**config.mk**
```make
export PLATFORM = asap7
export DESIGN_NAME = imem_load_ctrl
export DESIGN_NICKNAME = d
export VERILOG_FILES = /design/src/rtl/imem_load_ctrl.sv
export SDC_FILE = /design/constraint.sdc
export NUM_CORES = 1
export LEC_CHECK = 0
export BUFFER_PORTS_ARGS = -buffer_cell BUFx2_ASAP7_75t_R
export CORE_MARGIN = 3
export CORE_UTILIZATION = 53
export CORNER = BC
export CTS_CLUSTER_SIZE = 20
export DETAILED_ROUTE_END_ITERATION = 7
export PLACE_DENSITY = 0.84
export SETUP_SLACK_MARGIN = 30.0
export SYNTH_ARGS = -nofsm -noshare
export SYNTH_HDL_FRONTEND = slang
export SYNTH_SLANG_ARGS = --single-unit
export TNS_END_PERCENT = 20
```
**constraint.sdc**
```tcl
# times in ps, capacitances in fF
create_clock -name clk -period 200 [get_ports clk]
set_input_delay 40 -clock clk [delete_from_list [all_inputs] [get_ports clk]]
set_output_delay 40 -clock clk [all_outputs]
set_load 0.5 [all_outputs]
```
**src/rtl/imem_load_ctrl.sv**
```systemverilog
// Boot loader: receives a 4-byte little-endian word count followed by that many
// little-endian 32-bit words over a byte stream, and writes them to instruction memory.
// Latency: each memory write is issued one cycle after the last byte of its word is accepted.
//          In DONE, core stores pass to memory after one registered cycle.
// Backpressure: rx_ready is high for the whole load and low once it is DONE.
//               While a load runs, the core is stalled and its stores are dropped.
// Ports:
//   clk, rst                    - clock and synchronous active-high reset
//   rx_valid/rx_data/rx_ready   - byte stream from the UART receiver
//   reload                      - starts a new load (honoured only in DONE)
//   core_we/addr/wdata          - core stores to instruction memory (honoured only in DONE)
//   mem_we/addr/wdata           - instruction-memory write port
//   core_stall, load_done       - core run control
//   len_err                     - header count was clipped to MAX_WORDS
module imem_load_ctrl #(
  parameter logic [11:0] BASE      = 12'h000,
  parameter int          MAX_WORDS = 4096
) (
  input  logic        clk,
  input  logic        rst,
  input  logic        rx_valid,
  input  logic [7:0]  rx_data,
  output logic        rx_ready,
  input  logic        reload,
  input  logic        core_we,
  input  logic [11:0] core_addr,
  input  logic [31:0] core_wdata,
  output logic        mem_we,
  output logic [11:0] mem_addr,
  output logic [31:0] mem_wdata,
  output logic        core_stall,
  output logic        load_done,
  output logic        len_err
);

  localparam logic [31:0] MAX_W = 32'(MAX_WORDS);

  typedef enum logic [1:0] {HDR, DATA, DONE} state_t;

  state_t      state, state_nxt;
  logic [1:0]  byte_cnt;
  logic [11:0] word_idx;
  logic [31:0] count;
  logic [23:0] word_asm;
  logic [31:0] remaining;

  logic        rx_fire;
  logic        last_byte;
  logic [31:0] hdr_n;

  assign rx_fire   = rx_valid && rx_ready;
  assign last_byte = (byte_cnt == 2'd3);
  // Bytes shift in from the top, so the first byte ends up in bits 7:0.
  assign hdr_n     = {rx_data, count[31:8]};

  always_ff @(posedge clk) begin
    if (rst) state <= HDR;
    else     state <= state_nxt;
  end

  always_comb begin
    state_nxt  = state;
    rx_ready   = (state != DONE);
    core_stall = (state != DONE);
    load_done  = (state == DONE);
    case (state)
      HDR: begin
        if (rx_fire && last_byte)
          state_nxt = (hdr_n == 32'd0) ? DONE : DATA;
      end
      DATA: begin
        // Leave on the same edge that launches the final write.
        if (rx_fire && last_byte && remaining == 32'd1)
          state_nxt = DONE;
      end
      DONE: begin
        if (reload) state_nxt = HDR;
      end
      default: state_nxt = HDR;
    endcase
  end

  always_ff @(posedge clk) begin
    if (rst) begin
      byte_cnt  <= 2'd0;
      word_idx  <= 12'd0;
      count     <= 32'd0;
      word_asm  <= 24'd0;
      remaining <= 32'd0;
      mem_we    <= 1'b0;
      mem_addr  <= 12'd0;
      mem_wdata <= 32'd0;
      len_err   <= 1'b0;
    end else begin
      mem_we <= 1'b0;
      case (state)
        HDR: begin
          if (rx_fire) begin
            byte_cnt <= byte_cnt + 2'd1;
            count    <= hdr_n;
            if (last_byte) begin
              remaining <= (hdr_n > MAX_W) ? MAX_W : hdr_n;
              word_idx  <= 12'd0;
              len_err   <= (hdr_n > MAX_W);
            end
          end
        end
        DATA: begin
          if (rx_fire) begin
            byte_cnt <= byte_cnt + 2'd1;
            word_asm <= {rx_data, word_asm[23:8]};
            if (last_byte) begin
              mem_we    <= 1'b1;
              mem_addr  <= BASE + word_idx;
              mem_wdata <= {rx_data, word_asm};
              word_idx  <= word_idx + 12'd1;
              remaining <= remaining - 32'd1;
            end
          end
        end
        DONE: begin
          // Core stores are still honoured in the cycle a reload is requested.
          mem_we <= core_we;
          if (core_we) begin
            mem_addr  <= core_addr;
            mem_wdata <= core_wdata;
          end
          if (reload) begin
            byte_cnt <= 2'd0;
            word_idx <= 12'd0;
            count    <= 32'd0;
            len_err  <= 1'b0;
          end
        end
        default: ;
      endcase
    end
  end

endmodule

```
==> results of run 1 <==
## final cells by class
| cell class | count | area (um2) |
|---|---|---|
| multi-input cells | 469 | 56.0 |
| fillers | 770 | 55.4 |
| flip-flops and latches | 142 | 41.4 |
| repair buffers | 226 | 21.2 |
| clock buffers | 30 | 6.36 |
| inverters | 101 | 4.52 |
| well taps | 100 | 2.92 |
| clock inverters | 2 | 0.190 |
## metal layers
metal / part of all wire (%) / wire (um) / up-vias / GRT usage (%)
M1: - / - / 3055 / -
M2: 34 / 876 / 4342 / 15.7
M3: 48 / 1220 / 550 / 14.5
M4: 13 / 329 / 79 / 3.48
M5: 4.5 / 114 / 2 / 2.71
M6: 0 / 0 / 0 / 0
M7: 0 / 0 / - / 0
## power by group
group,switching [W],internal [W]
clock network,0.000444,0.000888
logic,0.000141,0.000141
registers,0.0000140,0.00110
## cell families after synthesis
logic type / Yosys count / synth area share [%]
xor gates and xnor gates: 25 / 3.92
and+or+nand+nor: 227 / 20.5
DFF: 142 / 39.9
AOI/OAI and AO/OA: 216 / 27.1
buffers and inverters: 157 / 8.57
## critical path, cell delays in order (launching register included)
cell and delay, ps:
DFFHQNx1 38, BUFx6f 16, NAND2x2 11, INVx3 8
BUFx3 17, BUFx10 22, OA211x2 40, AOI211x1 11
## registers in the layout, summed over array words and instances (netlist names)
register,cells
mem_wdata,32
remaining,32
count,24
word_asm,24
mem_addr,12
word_idx,12
byte_cnt,2
state,2
len_err,1
mem_we,1
## stage by stage
step,hold slack [ps],area (um2)
finish,9.03,133
global route,6.05,133
CTS,4.46,131
detailed placement,40.0,120
global placement,40.2,120
floorplan,39.0,104
## cells in the final DEF, fill, tap and decap left out, types with 13 or more instances in the layout
master    Yosys  final
NAND2x1      79     77
BUFx3         9     89
BUFx2        44     96
AND4x1       22     18
AO21x1       22     22
XNOR2x2      20     20
OAI22x1      24     24
AND3x1       22     16
OA21x2       13     13
BUFx10        0     17
INVx1        99     98
OA211x2      85     85
AOI211x1     50     50
DFFHQNx1    142    140
AND2x2       54     51
BUFx6f        3     37
## path summary, 6_finish.rpt
check,startpoint,end,slack [ps]
min,core_wdata[25],mem_wdata[25]$_SDFFE_PP0P_,9
min reg2reg,mem_wdata[13]$_SDFFE_PP0P_,mem_wdata[13]$_SDFFE_PP0P_,40
max reg2reg,state[0]$_SDFFE_PP0P_,mem_wdata[20]$_SDFFE_PP0P_,-6
max,state[0]$_SDFFE_PP0P_,mem_wdata[20]$_SDFFE_PP0P_,-6
## repair_timing
action / CTS / global route
pin swaps: 48 / 82
setup buffers: 8 / 5
setup endpoints to repair: 141 / 157
hold buffers: 8 / 0
resized for setup: 54 / 38
hold endpoints to repair: 8 / 0
gates cloned: 4 / 1
==> flow_summary.yaml, run 1 <==
floorplan:
  core-area_um2: 188
  die_w_um: 20.0
  io_pins: 106
  initial_core_util_pct: 55.2
  row_count: 50
  die_h_um: 20.0
  dieArea_um2: 400
placed_design:
  place.port_buffers: 105
  gp_congestion: 0.552
  pre_cts_ws_ps: -4.28
  dp_cells: 1012
  dp_hpwl_mm: 1.77
final_layout:
  area_growth_pct: 27.8
  final_core_util_pct: 70.5
  drive_gt1_share_pct: 49.5
  finalNetCount: 1014
  fin_cells: 1070
  num_antenna_cells: 0
sta:
  post-route-period-util_pct: 103
  drv_slew: 0
  setup_ws_ps: -5.95
  fin_skew_ps: 3.61
  grt_setup_unrepaired: "true"
  fin_crit_ps: 206
  hold_violations: 0
  max_freq_ghz: 4.86
  fin_setup_tns_ps: -75.7
  setup_viol: 34
  tightest_slew_ps: 144
  slew_headroom_pct: 54.9
synthesis:
  synthArstFlopShare_pct: 0
  synthTopCellsByCount: "DFFHQNx1 (142), INVx1 (99), OA211x2 (85)"
  syn_area_per_cell_um2: 0.135
  synth_area_leader_cell: "DFFHQNx1"
  yosys_warnings: 1
  yosysTopAreaCellShare_pct: 39.9
  synthCells: 767
  synth.most_common_cell: "DFFHQNx1"
  synth_ff_type: "DFFHQNx1"
  syn_nets: 824
  syn-cell-area_um2: 104
  synth-seq-area-share_pct: 39.9
  synth_seq_cells: 142
  synth_area_leaders: "DFFHQNx1 (40%), OA211x2 (9.6%), AOI211x1 (8.4%)"
  synth_cell_type_count: 37
clock_network:
  htreeDepth: 4
  cts_buffers: 17
  clock_latency_ps: 62
  cts_tree: "built"
  clockBufferDepth: 2
  path_clk_slew_ps: 12
  clock-sinks: 142
  root_buffer: "BUFx4"
routing:
  vias: 8028
  ant_nets: 0
  firstDrtPassIters: 4
  drt_iter0_drc: 149
  wl_per_cell_um: 2.37
  drc: 0
  vias_per_cell: 7.50
  wl_mm: 2.54
global_routing:
  grt_max_degree: 57
  grt_pass1_wl_mm: 3.93
  grt_pass1_vias: 7301
  grt-ovfl-total: 0
  grt_use_total_pct: 7.46
hold_path:
  hp-class: "input port to register"
  min_path_cells: 4
setup_path:
  end_kind: "register"
  required_ps: 247
  start_kind: "register"
  cp_data_arrival_time_ps: 253
  crit_type: "register to register"
  cp_max_fo: 56
  reg2reg_depth: 7
pwr:
  leakage_nw: 99.6
  power_density_mw_per_mm2: 20600
  vdd.ir_drop.worst_mv: 7.29
  design_power_total_w: 0.00273
flow_run:
  maxCapViolations: 0
outcome:
  outcome: "finished with violations"
  violations: "negative setup slack"
Power figures use the tool's default switching activity.
==> run 2: changes to the inputs <==
--- a/config.mk
+++ b/config.mk
@@ -12,6 +12,7 @@
 export CTS_CLUSTER_SIZE = 20
 export DETAILED_ROUTE_END_ITERATION = 7
 export PLACE_DENSITY = 0.84
+export REMOVE_ABC_BUFFERS = 1
 export SETUP_SLACK_MARGIN = 30.0
 export SYNTH_ARGS = -nofsm -noshare
 export SYNTH_HDL_FRONTEND = slang
==> run 2 against run 1 <==
  * Power grew 1.4%
  * Flip-flop and latch count is the same
  * Final cell count shrank 1.3%
  * Worst setup slack lost 0.54 ps
  * Non-clock buffer count shrank 13
  * Critical path type unchanged
  * Routed wire length shrank 0.16%
  * Sequential power is essentially flat
  * The run still ends with negative setup slack unresolved
==> flow_summary.yaml, run 2 (same netlist as run 1, synthesis figures left out) <==
routing:
  drc: 0
  ant_nets: 0
  highest-signal-layer: "M5"
  wl_m2_um: 913
  wl_m3_mm: 1.27
  vias_per_cell: 7.48
  drt_iter0_drc: 172
  wl_m4_um: 221
  firstDrtPassIters: 4
  wl_per_cell_um: 2.40
  vias: 7899
  wl_mm: 2.54
pwr:
  power_density_mw_per_mm2: 20900
  design_power_total_w: 0.00277
  vdd.ir_drop.worst_mv: 7.41
  leakage_nw: 97.8
sta:
  fin_skew_ps: 4.16
  setup_ws_ps: -6.49
  drv_slew: 0
  fin_setup_tns_ps: -95.9
  max_freq_ghz: 4.84
  tightest_slew_ps: 159
  slew_headroom_pct: 50.3
  setup_viol: 40
  grt_setup_unrepaired: "true"
  post-route-period-util_pct: 103
  hold_violations: 0
  fin_crit_ps: 206
setup_path:
  cp_slowest_stage_delay_ps: 47
  cp_cell_sequence: "INVx3 -> NAND2x2 -> INVx4 -> BUFx3 -> AO21x2 -> BUFx6f -> OA211x2 -> AOI211x1"
  cp_max_fo: 21
  r2r_slack_ps: -6
  r2r_start: "state[1]$_SDFFE_PP0P_"
  r2r-end: "mem_wdata[21]$_SDFFE_PP0P_"
  end_kind: "register"
  critPathSlowestCell: "DFFHQNx2"
  reg2reg_depth: 8
  crit_type: "register to register"
  start_kind: "register"
  cp_data_arrival_time_ps: 253
  required_ps: 246
hold_path:
  hp-class: "input port to register"
  min_path_cells: 4
  holdPathEnd: "mem_wdata[0]$_SDFFE_PP0P_"
  hold_start: "core_wdata[0]"
clock_network:
  path_clk_slew_ps: 14
  cts_tree: "built"
  clockBufferDepth: 2
  clock-sinks: 142
  cts_buffers: 17
  root_buffer: "BUFx4"
  htreeDepth: 4
  clock_latency_ps: 63
floorplan:
  die_w_um: 20.0
  core-area_um2: 188
  dieArea_um2: 400
  initial_core_util_pct: 55.2
  die_h_um: 20.0
  io_pins: 106
  row_count: 50
global_routing:
  grt_use_total_pct: 7.33
  grt_pass1_vias: 7255
  grt_pass1_wl_mm: 3.84
  grt_max_degree: 52
  grt-ovfl-total: 0
final_layout:
  fin_cells: 1056
  num_antenna_cells: 0
  drive_gt1_share_pct: 48.8
  layout_common_cells: "DFFHQNx1 (140), BUFx3 (103), INVx1 (98), OA211x2 (85), BUFx2 (79)"
  final_common_cell: "DFFHQNx1"
  nFillCells: 731
  finalNetCount: 1000
  reg_top3: "mem_wdata (32), remaining (32)"
  area_growth_pct: 27.6
placed_design:
  gp_congestion: 0.558
  dp_cells: 1007
  place.port_buffers: 105
  pre_cts_ws_ps: -5.16
  dp_hpwl_mm: 1.73
outcome:
  outcome: "finished with violations"
  violations: "negative setup slack"
flow_run:
  maxCapViolations: 0
-- run 2: cell types whose count changed in the layout (fill, tap and decap cells not counted), sizes merged --
cell	change
BUF	-21
AO21	-1
CKINVDC	+5
INV	+3
-- run 2: final cells by class --
cell class                 count  area (um2)  area share [%]
clock inverter                10        2.17            1.64
multi-input combinational    468        56.1            42.4
clock buffer                  22        5.55            4.19
timing repair buffer         213        19.7            14.9
tap                          100        2.92            2.20
sequential                   142        41.4            31.3
inverter                     101        4.52            3.41
-- run 2: through the flow --
| step | hold slack, ps | instance area (um2) | util, % |
|---|---|---|---|
| 2_1_floorplan | 34.7 | 99.3 | - |
| 3_3_place_gp | 40.1 | 119 | 63.2 |
| 3_5_place_dp | 40.1 | 119 | 63.2 |
| 4_1_cts | 7.08 | 131 | 69.8 |
| 6_report | 7.17 | 132 | 70.4 |
| 5_1_grt | 4.43 | 132 | 70.4 |
-- run 2: worst max path at each step --
stage / from / endpoint / slack (ps) / cells past startpoint
after floorplan: state[1]$_SDFFE_PP0P_ / mem_addr[10]$_SDFFE_PP0P_ / -224 / 6
after global placement: state[1]$_SDFFE_PP0P_ / mem_wdata[12]$_SDFFE_PP0P_ / -2 / 7
after detailed placement: state[1]$_SDFFE_PP0P_ / mem_wdata[12]$_SDFFE_PP0P_ / -5 / 7
after CTS: state[1]$_SDFFE_PP0P_ / load_done / -3 / 5
after global routing: state[1]$_SDFFE_PP0P_ / load_done / -11 / 5
final: state[1]$_SDFFE_PP0P_ / mem_wdata[21]$_SDFFE_PP0P_ / -6 / 8
-- run 2: critical path, delay by kind of cell, from the launching register on --
family          cells  cell delay (ps)
buf+inv             4               57
flops               1               47
simple gates        1               12
compound gates      3               69
-- run 2: timing repair --
action | 4_1_cts | 5_1_grt
resized for setup | 61 | 40
pin swaps | 103 | 97
cloned | 2 | 0
setup buffers | 7 | 0
setup endpoints to repair | 126 | 172
hold buffers | 8 | 0
hold endpoints to repair | 8 | 0
-- run 2: routing by layer --
metal,track usage (%),up-vias
M4,1.96,93
M7,0,-
M6,0,0
M1,-,3026
M3,14.8,525
M2,15.8,4255
M5,2.92,0
-- run 2: power breakdown --
| group | switching (W) | internal [W] | leakage [nW] |
|---|---|---|---|
| combinational | 0.000143 | 0.000142 | 67.9 |
| sequential | 0.0000147 | 0.00110 | 23.5 |
| clock | 0.000522 | 0.000848 | 6.42 |
==> run 3: changes to the inputs <==
--- a/config.mk
+++ b/config.mk
@@ -11,6 +11,7 @@
 export CORNER = BC
 export CTS_CLUSTER_SIZE = 20
 export DETAILED_ROUTE_END_ITERATION = 7
+export GPL_TIMING_DRIVEN = 0
 export PLACE_DENSITY = 0.84
 export REMOVE_ABC_BUFFERS = 1
 export SETUP_SLACK_MARGIN = 30.0
==> run 3 against run 2 <==
  * The flow still finishes with violations (negative setup slack)
  * Power decreased by 6.6%
  * Critical path depth shrank 3
  * Via count increased by 3.8%
  * Cell area is 0.43% higher
  * Final cell count down 0.19%
  * Worst setup slack got worse by 2.1 ps
  * Routed wire length rose by 9.6%
  * Flip-flop and latch count unchanged
  * Combinational power is 3% lower
  * Register-to-register slack about the same
  * Worst hold slack lost 0.33 ps
  * Critical path type is now register to output pin
==> flow_summary.yaml, run 3 (same netlist as run 1, synthesis figures left out) <==
final_layout:
  drive_gt1_share_pct: 50.0
  seq_area_um2: 41.6
  num_antenna_cells: 0
  area_growth_pct: 28.2
  multiInputGateArea_um2: 57.7
  reg_top3: "mem_wdata (32), remaining (32)"
  fin_area_um2: 133
  final_common_cell: "DFFHQNx1"
  final_core_util_pct: 70.7
  fin_cells: 1054
  nFillCells: 713
  finalNetCount: 998
  layout_common_cells: "DFFHQNx1 (130), INVx1 (97), OA211x2 (85), BUFx2 (83), NAND2x1 (72)"
global_routing:
  grt_max_degree: 68
  gr-usage-m2_pct: 15.8
  grt_use_m3_pct: 14.1
  grt_pass1_vias: 6921
  top_usage_layer: "M2"
  use_m4_pct: 1.86
  grt-ovfl-total: 0
  grt_pass1_wl_mm: 3.79
  grt_use_total_pct: 7.27
routing:
  firstDrtPassIters: 4
  drc: 0
  vias_per_cell: 7.78
  wl_mm: 2.78
  wl_per_cell_um: 2.64
  ant_nets: 0
  drt_iter0_drc: 189
  vias: 8199
floorplan:
  row_count: 50
  die_w_um: 20.0
  core-area_um2: 188
  dieArea_um2: 400
  die_h_um: 20.0
  io_pins: 106
  initial_core_util_pct: 55.2
setup_path:
  cp_max_fo: 3
  cp_data_arrival_time_ps: 169
  crit_type: "register to output pin"
  start_kind: "register"
  required_ps: 160
  end_kind: "output pin"
pwr:
  power_density_mw_per_mm2: 19400
  swShare_pct: 26.7
  vdd.ir_drop.worst_mv: 6.79
  p_switching_w: 0.000689
  comb_power_share_pct: 10.7
  leakage_nw: 100
  seqPwrFrac_pct: 43.4
  p_int_w: 0.00190
  power_frac_clock_pct: 45.9
sta:
  slew_headroom_pct: 27.7
  tightest_slew_ps: 232
  drv_slew: 0
  hold_violations: 0
  fin_crit_ps: 209
  grt_setup_unrepaired: "true"
  post-route-period-util_pct: 104
  fin_skew_ps: 3.82
  setup_ws_ps: -8.56
  max_freq_ghz: 4.79
  setup_viol: 40
clock_network:
  path_clk_slew_ps: 15
  root_buffer: "BUFx4"
  cts_tree: "built"
  clockBufferDepth: 2
  clock_latency_ps: 63
  htreeDepth: 4
  clock-sinks: 142
  cts_buffers: 17
outcome:
  violations: "negative setup slack"
  outcome: "finished with violations"
placed_design:
  gp_congestion: 0.581
  dp_hpwl_mm: 1.48
  place.port_buffers: 105
  dp_cells: 918
  pre_cts_ws_ps: -227
  placed_area_um2: 111
flow_run:
  maxCapViolations: 0
hold_path:
  hp-class: "input port to register"
-- run 3: cell types whose count changed in the layout (fill, tap and decap cells not counted), sizes merged --
cell / delta
AND4: +2
AND5: +1
INV: +14
BUF: -27
AO21: +7
AND2: +1
-- run 3: worst paths after layout --
path	to	cells after the start	start	slack (ps)
max	load_done	5	state[1]$_SDFFE_PP0P_	-9
min	mem_wdata[16]$_SDFFE_PP0P_	4	core_wdata[16]	7
max reg2reg	remaining[4]$_SDFFE_PP0P_	7	remaining[3]$_SDFFE_PP0P_	-6
min reg2reg	mem_wdata[2]$_SDFFE_PP0P_	1	mem_wdata[2]$_SDFFE_PP0P_	40
-- run 3: routing by layer --
layer | vias up | routed length, um
M1 | 3045 | -
M2 | 4383 | 930
M3 | 659 | 1390
M4 | 112 | 292
M5 | 0 | 169
M6 | 0 | 0
M7 | - | 0
-- run 3: area by class of cell --
| type | count | area share (%) |
|---|---|---|
| Multi-Input combinational cell | 479 | 43.4 |
| Timing Repair inverter | 11 | 1.04 |
| Clock inverter | 13 | 1.70 |
| Sequential cell | 142 | 31.3 |
| Timing Repair Buffer | 189 | 13.5 |
| Clock buffer | 19 | 3.19 |
| Tap cell | 100 | 2.19 |
| Inverter | 101 | 3.72 |
-- run 3: metrics by stage --
step	TNS (ps)	total power, W	hold WS (ps)
floorplan	-11072	0.00130	34.7
global placement	-32483	0.00137	40.1
detailed placement	-26782	0.00137	40.0
CTS	-74.7	0.00254	6.85
global route	-143	0.00263	4.99
finish	-174	0.00259	6.84
-- run 3: worst max-delay path, cell delays in order (launching register included) --
cell and delay [ps]:
DFFHQNx2 47, INVx3 9, NAND2x2 12, BUFx6f 17
INVx11 5, BUFx6f 12
-- run 3: power groups by stage --
| stage | registers, W | logic (W) | clock network (W) |
|---|---|---|---|
| finish | 0.00112 | 0.000276 | 0.00119 |
| global route | 0.00112 | 0.000284 | 0.00122 |
| CTS | 0.00112 | 0.000238 | 0.00118 |
| detailed placement | 0.00116 | 0.000213 | 0 |
| global placement | 0.00116 | 0.000212 | 0 |
| floorplan | 0.00115 | 0.000151 | 0 |
-- run 3: repair_timing --
item                       4_1_cts  5_1_grt
setup endpoints to repair      145      170
hold buffers                     8        0
pin swaps                       81       89
hold endpoints to repair         8        0
setup buffers                   28       39
gates resized for setup        113       66
cloned                          21        8
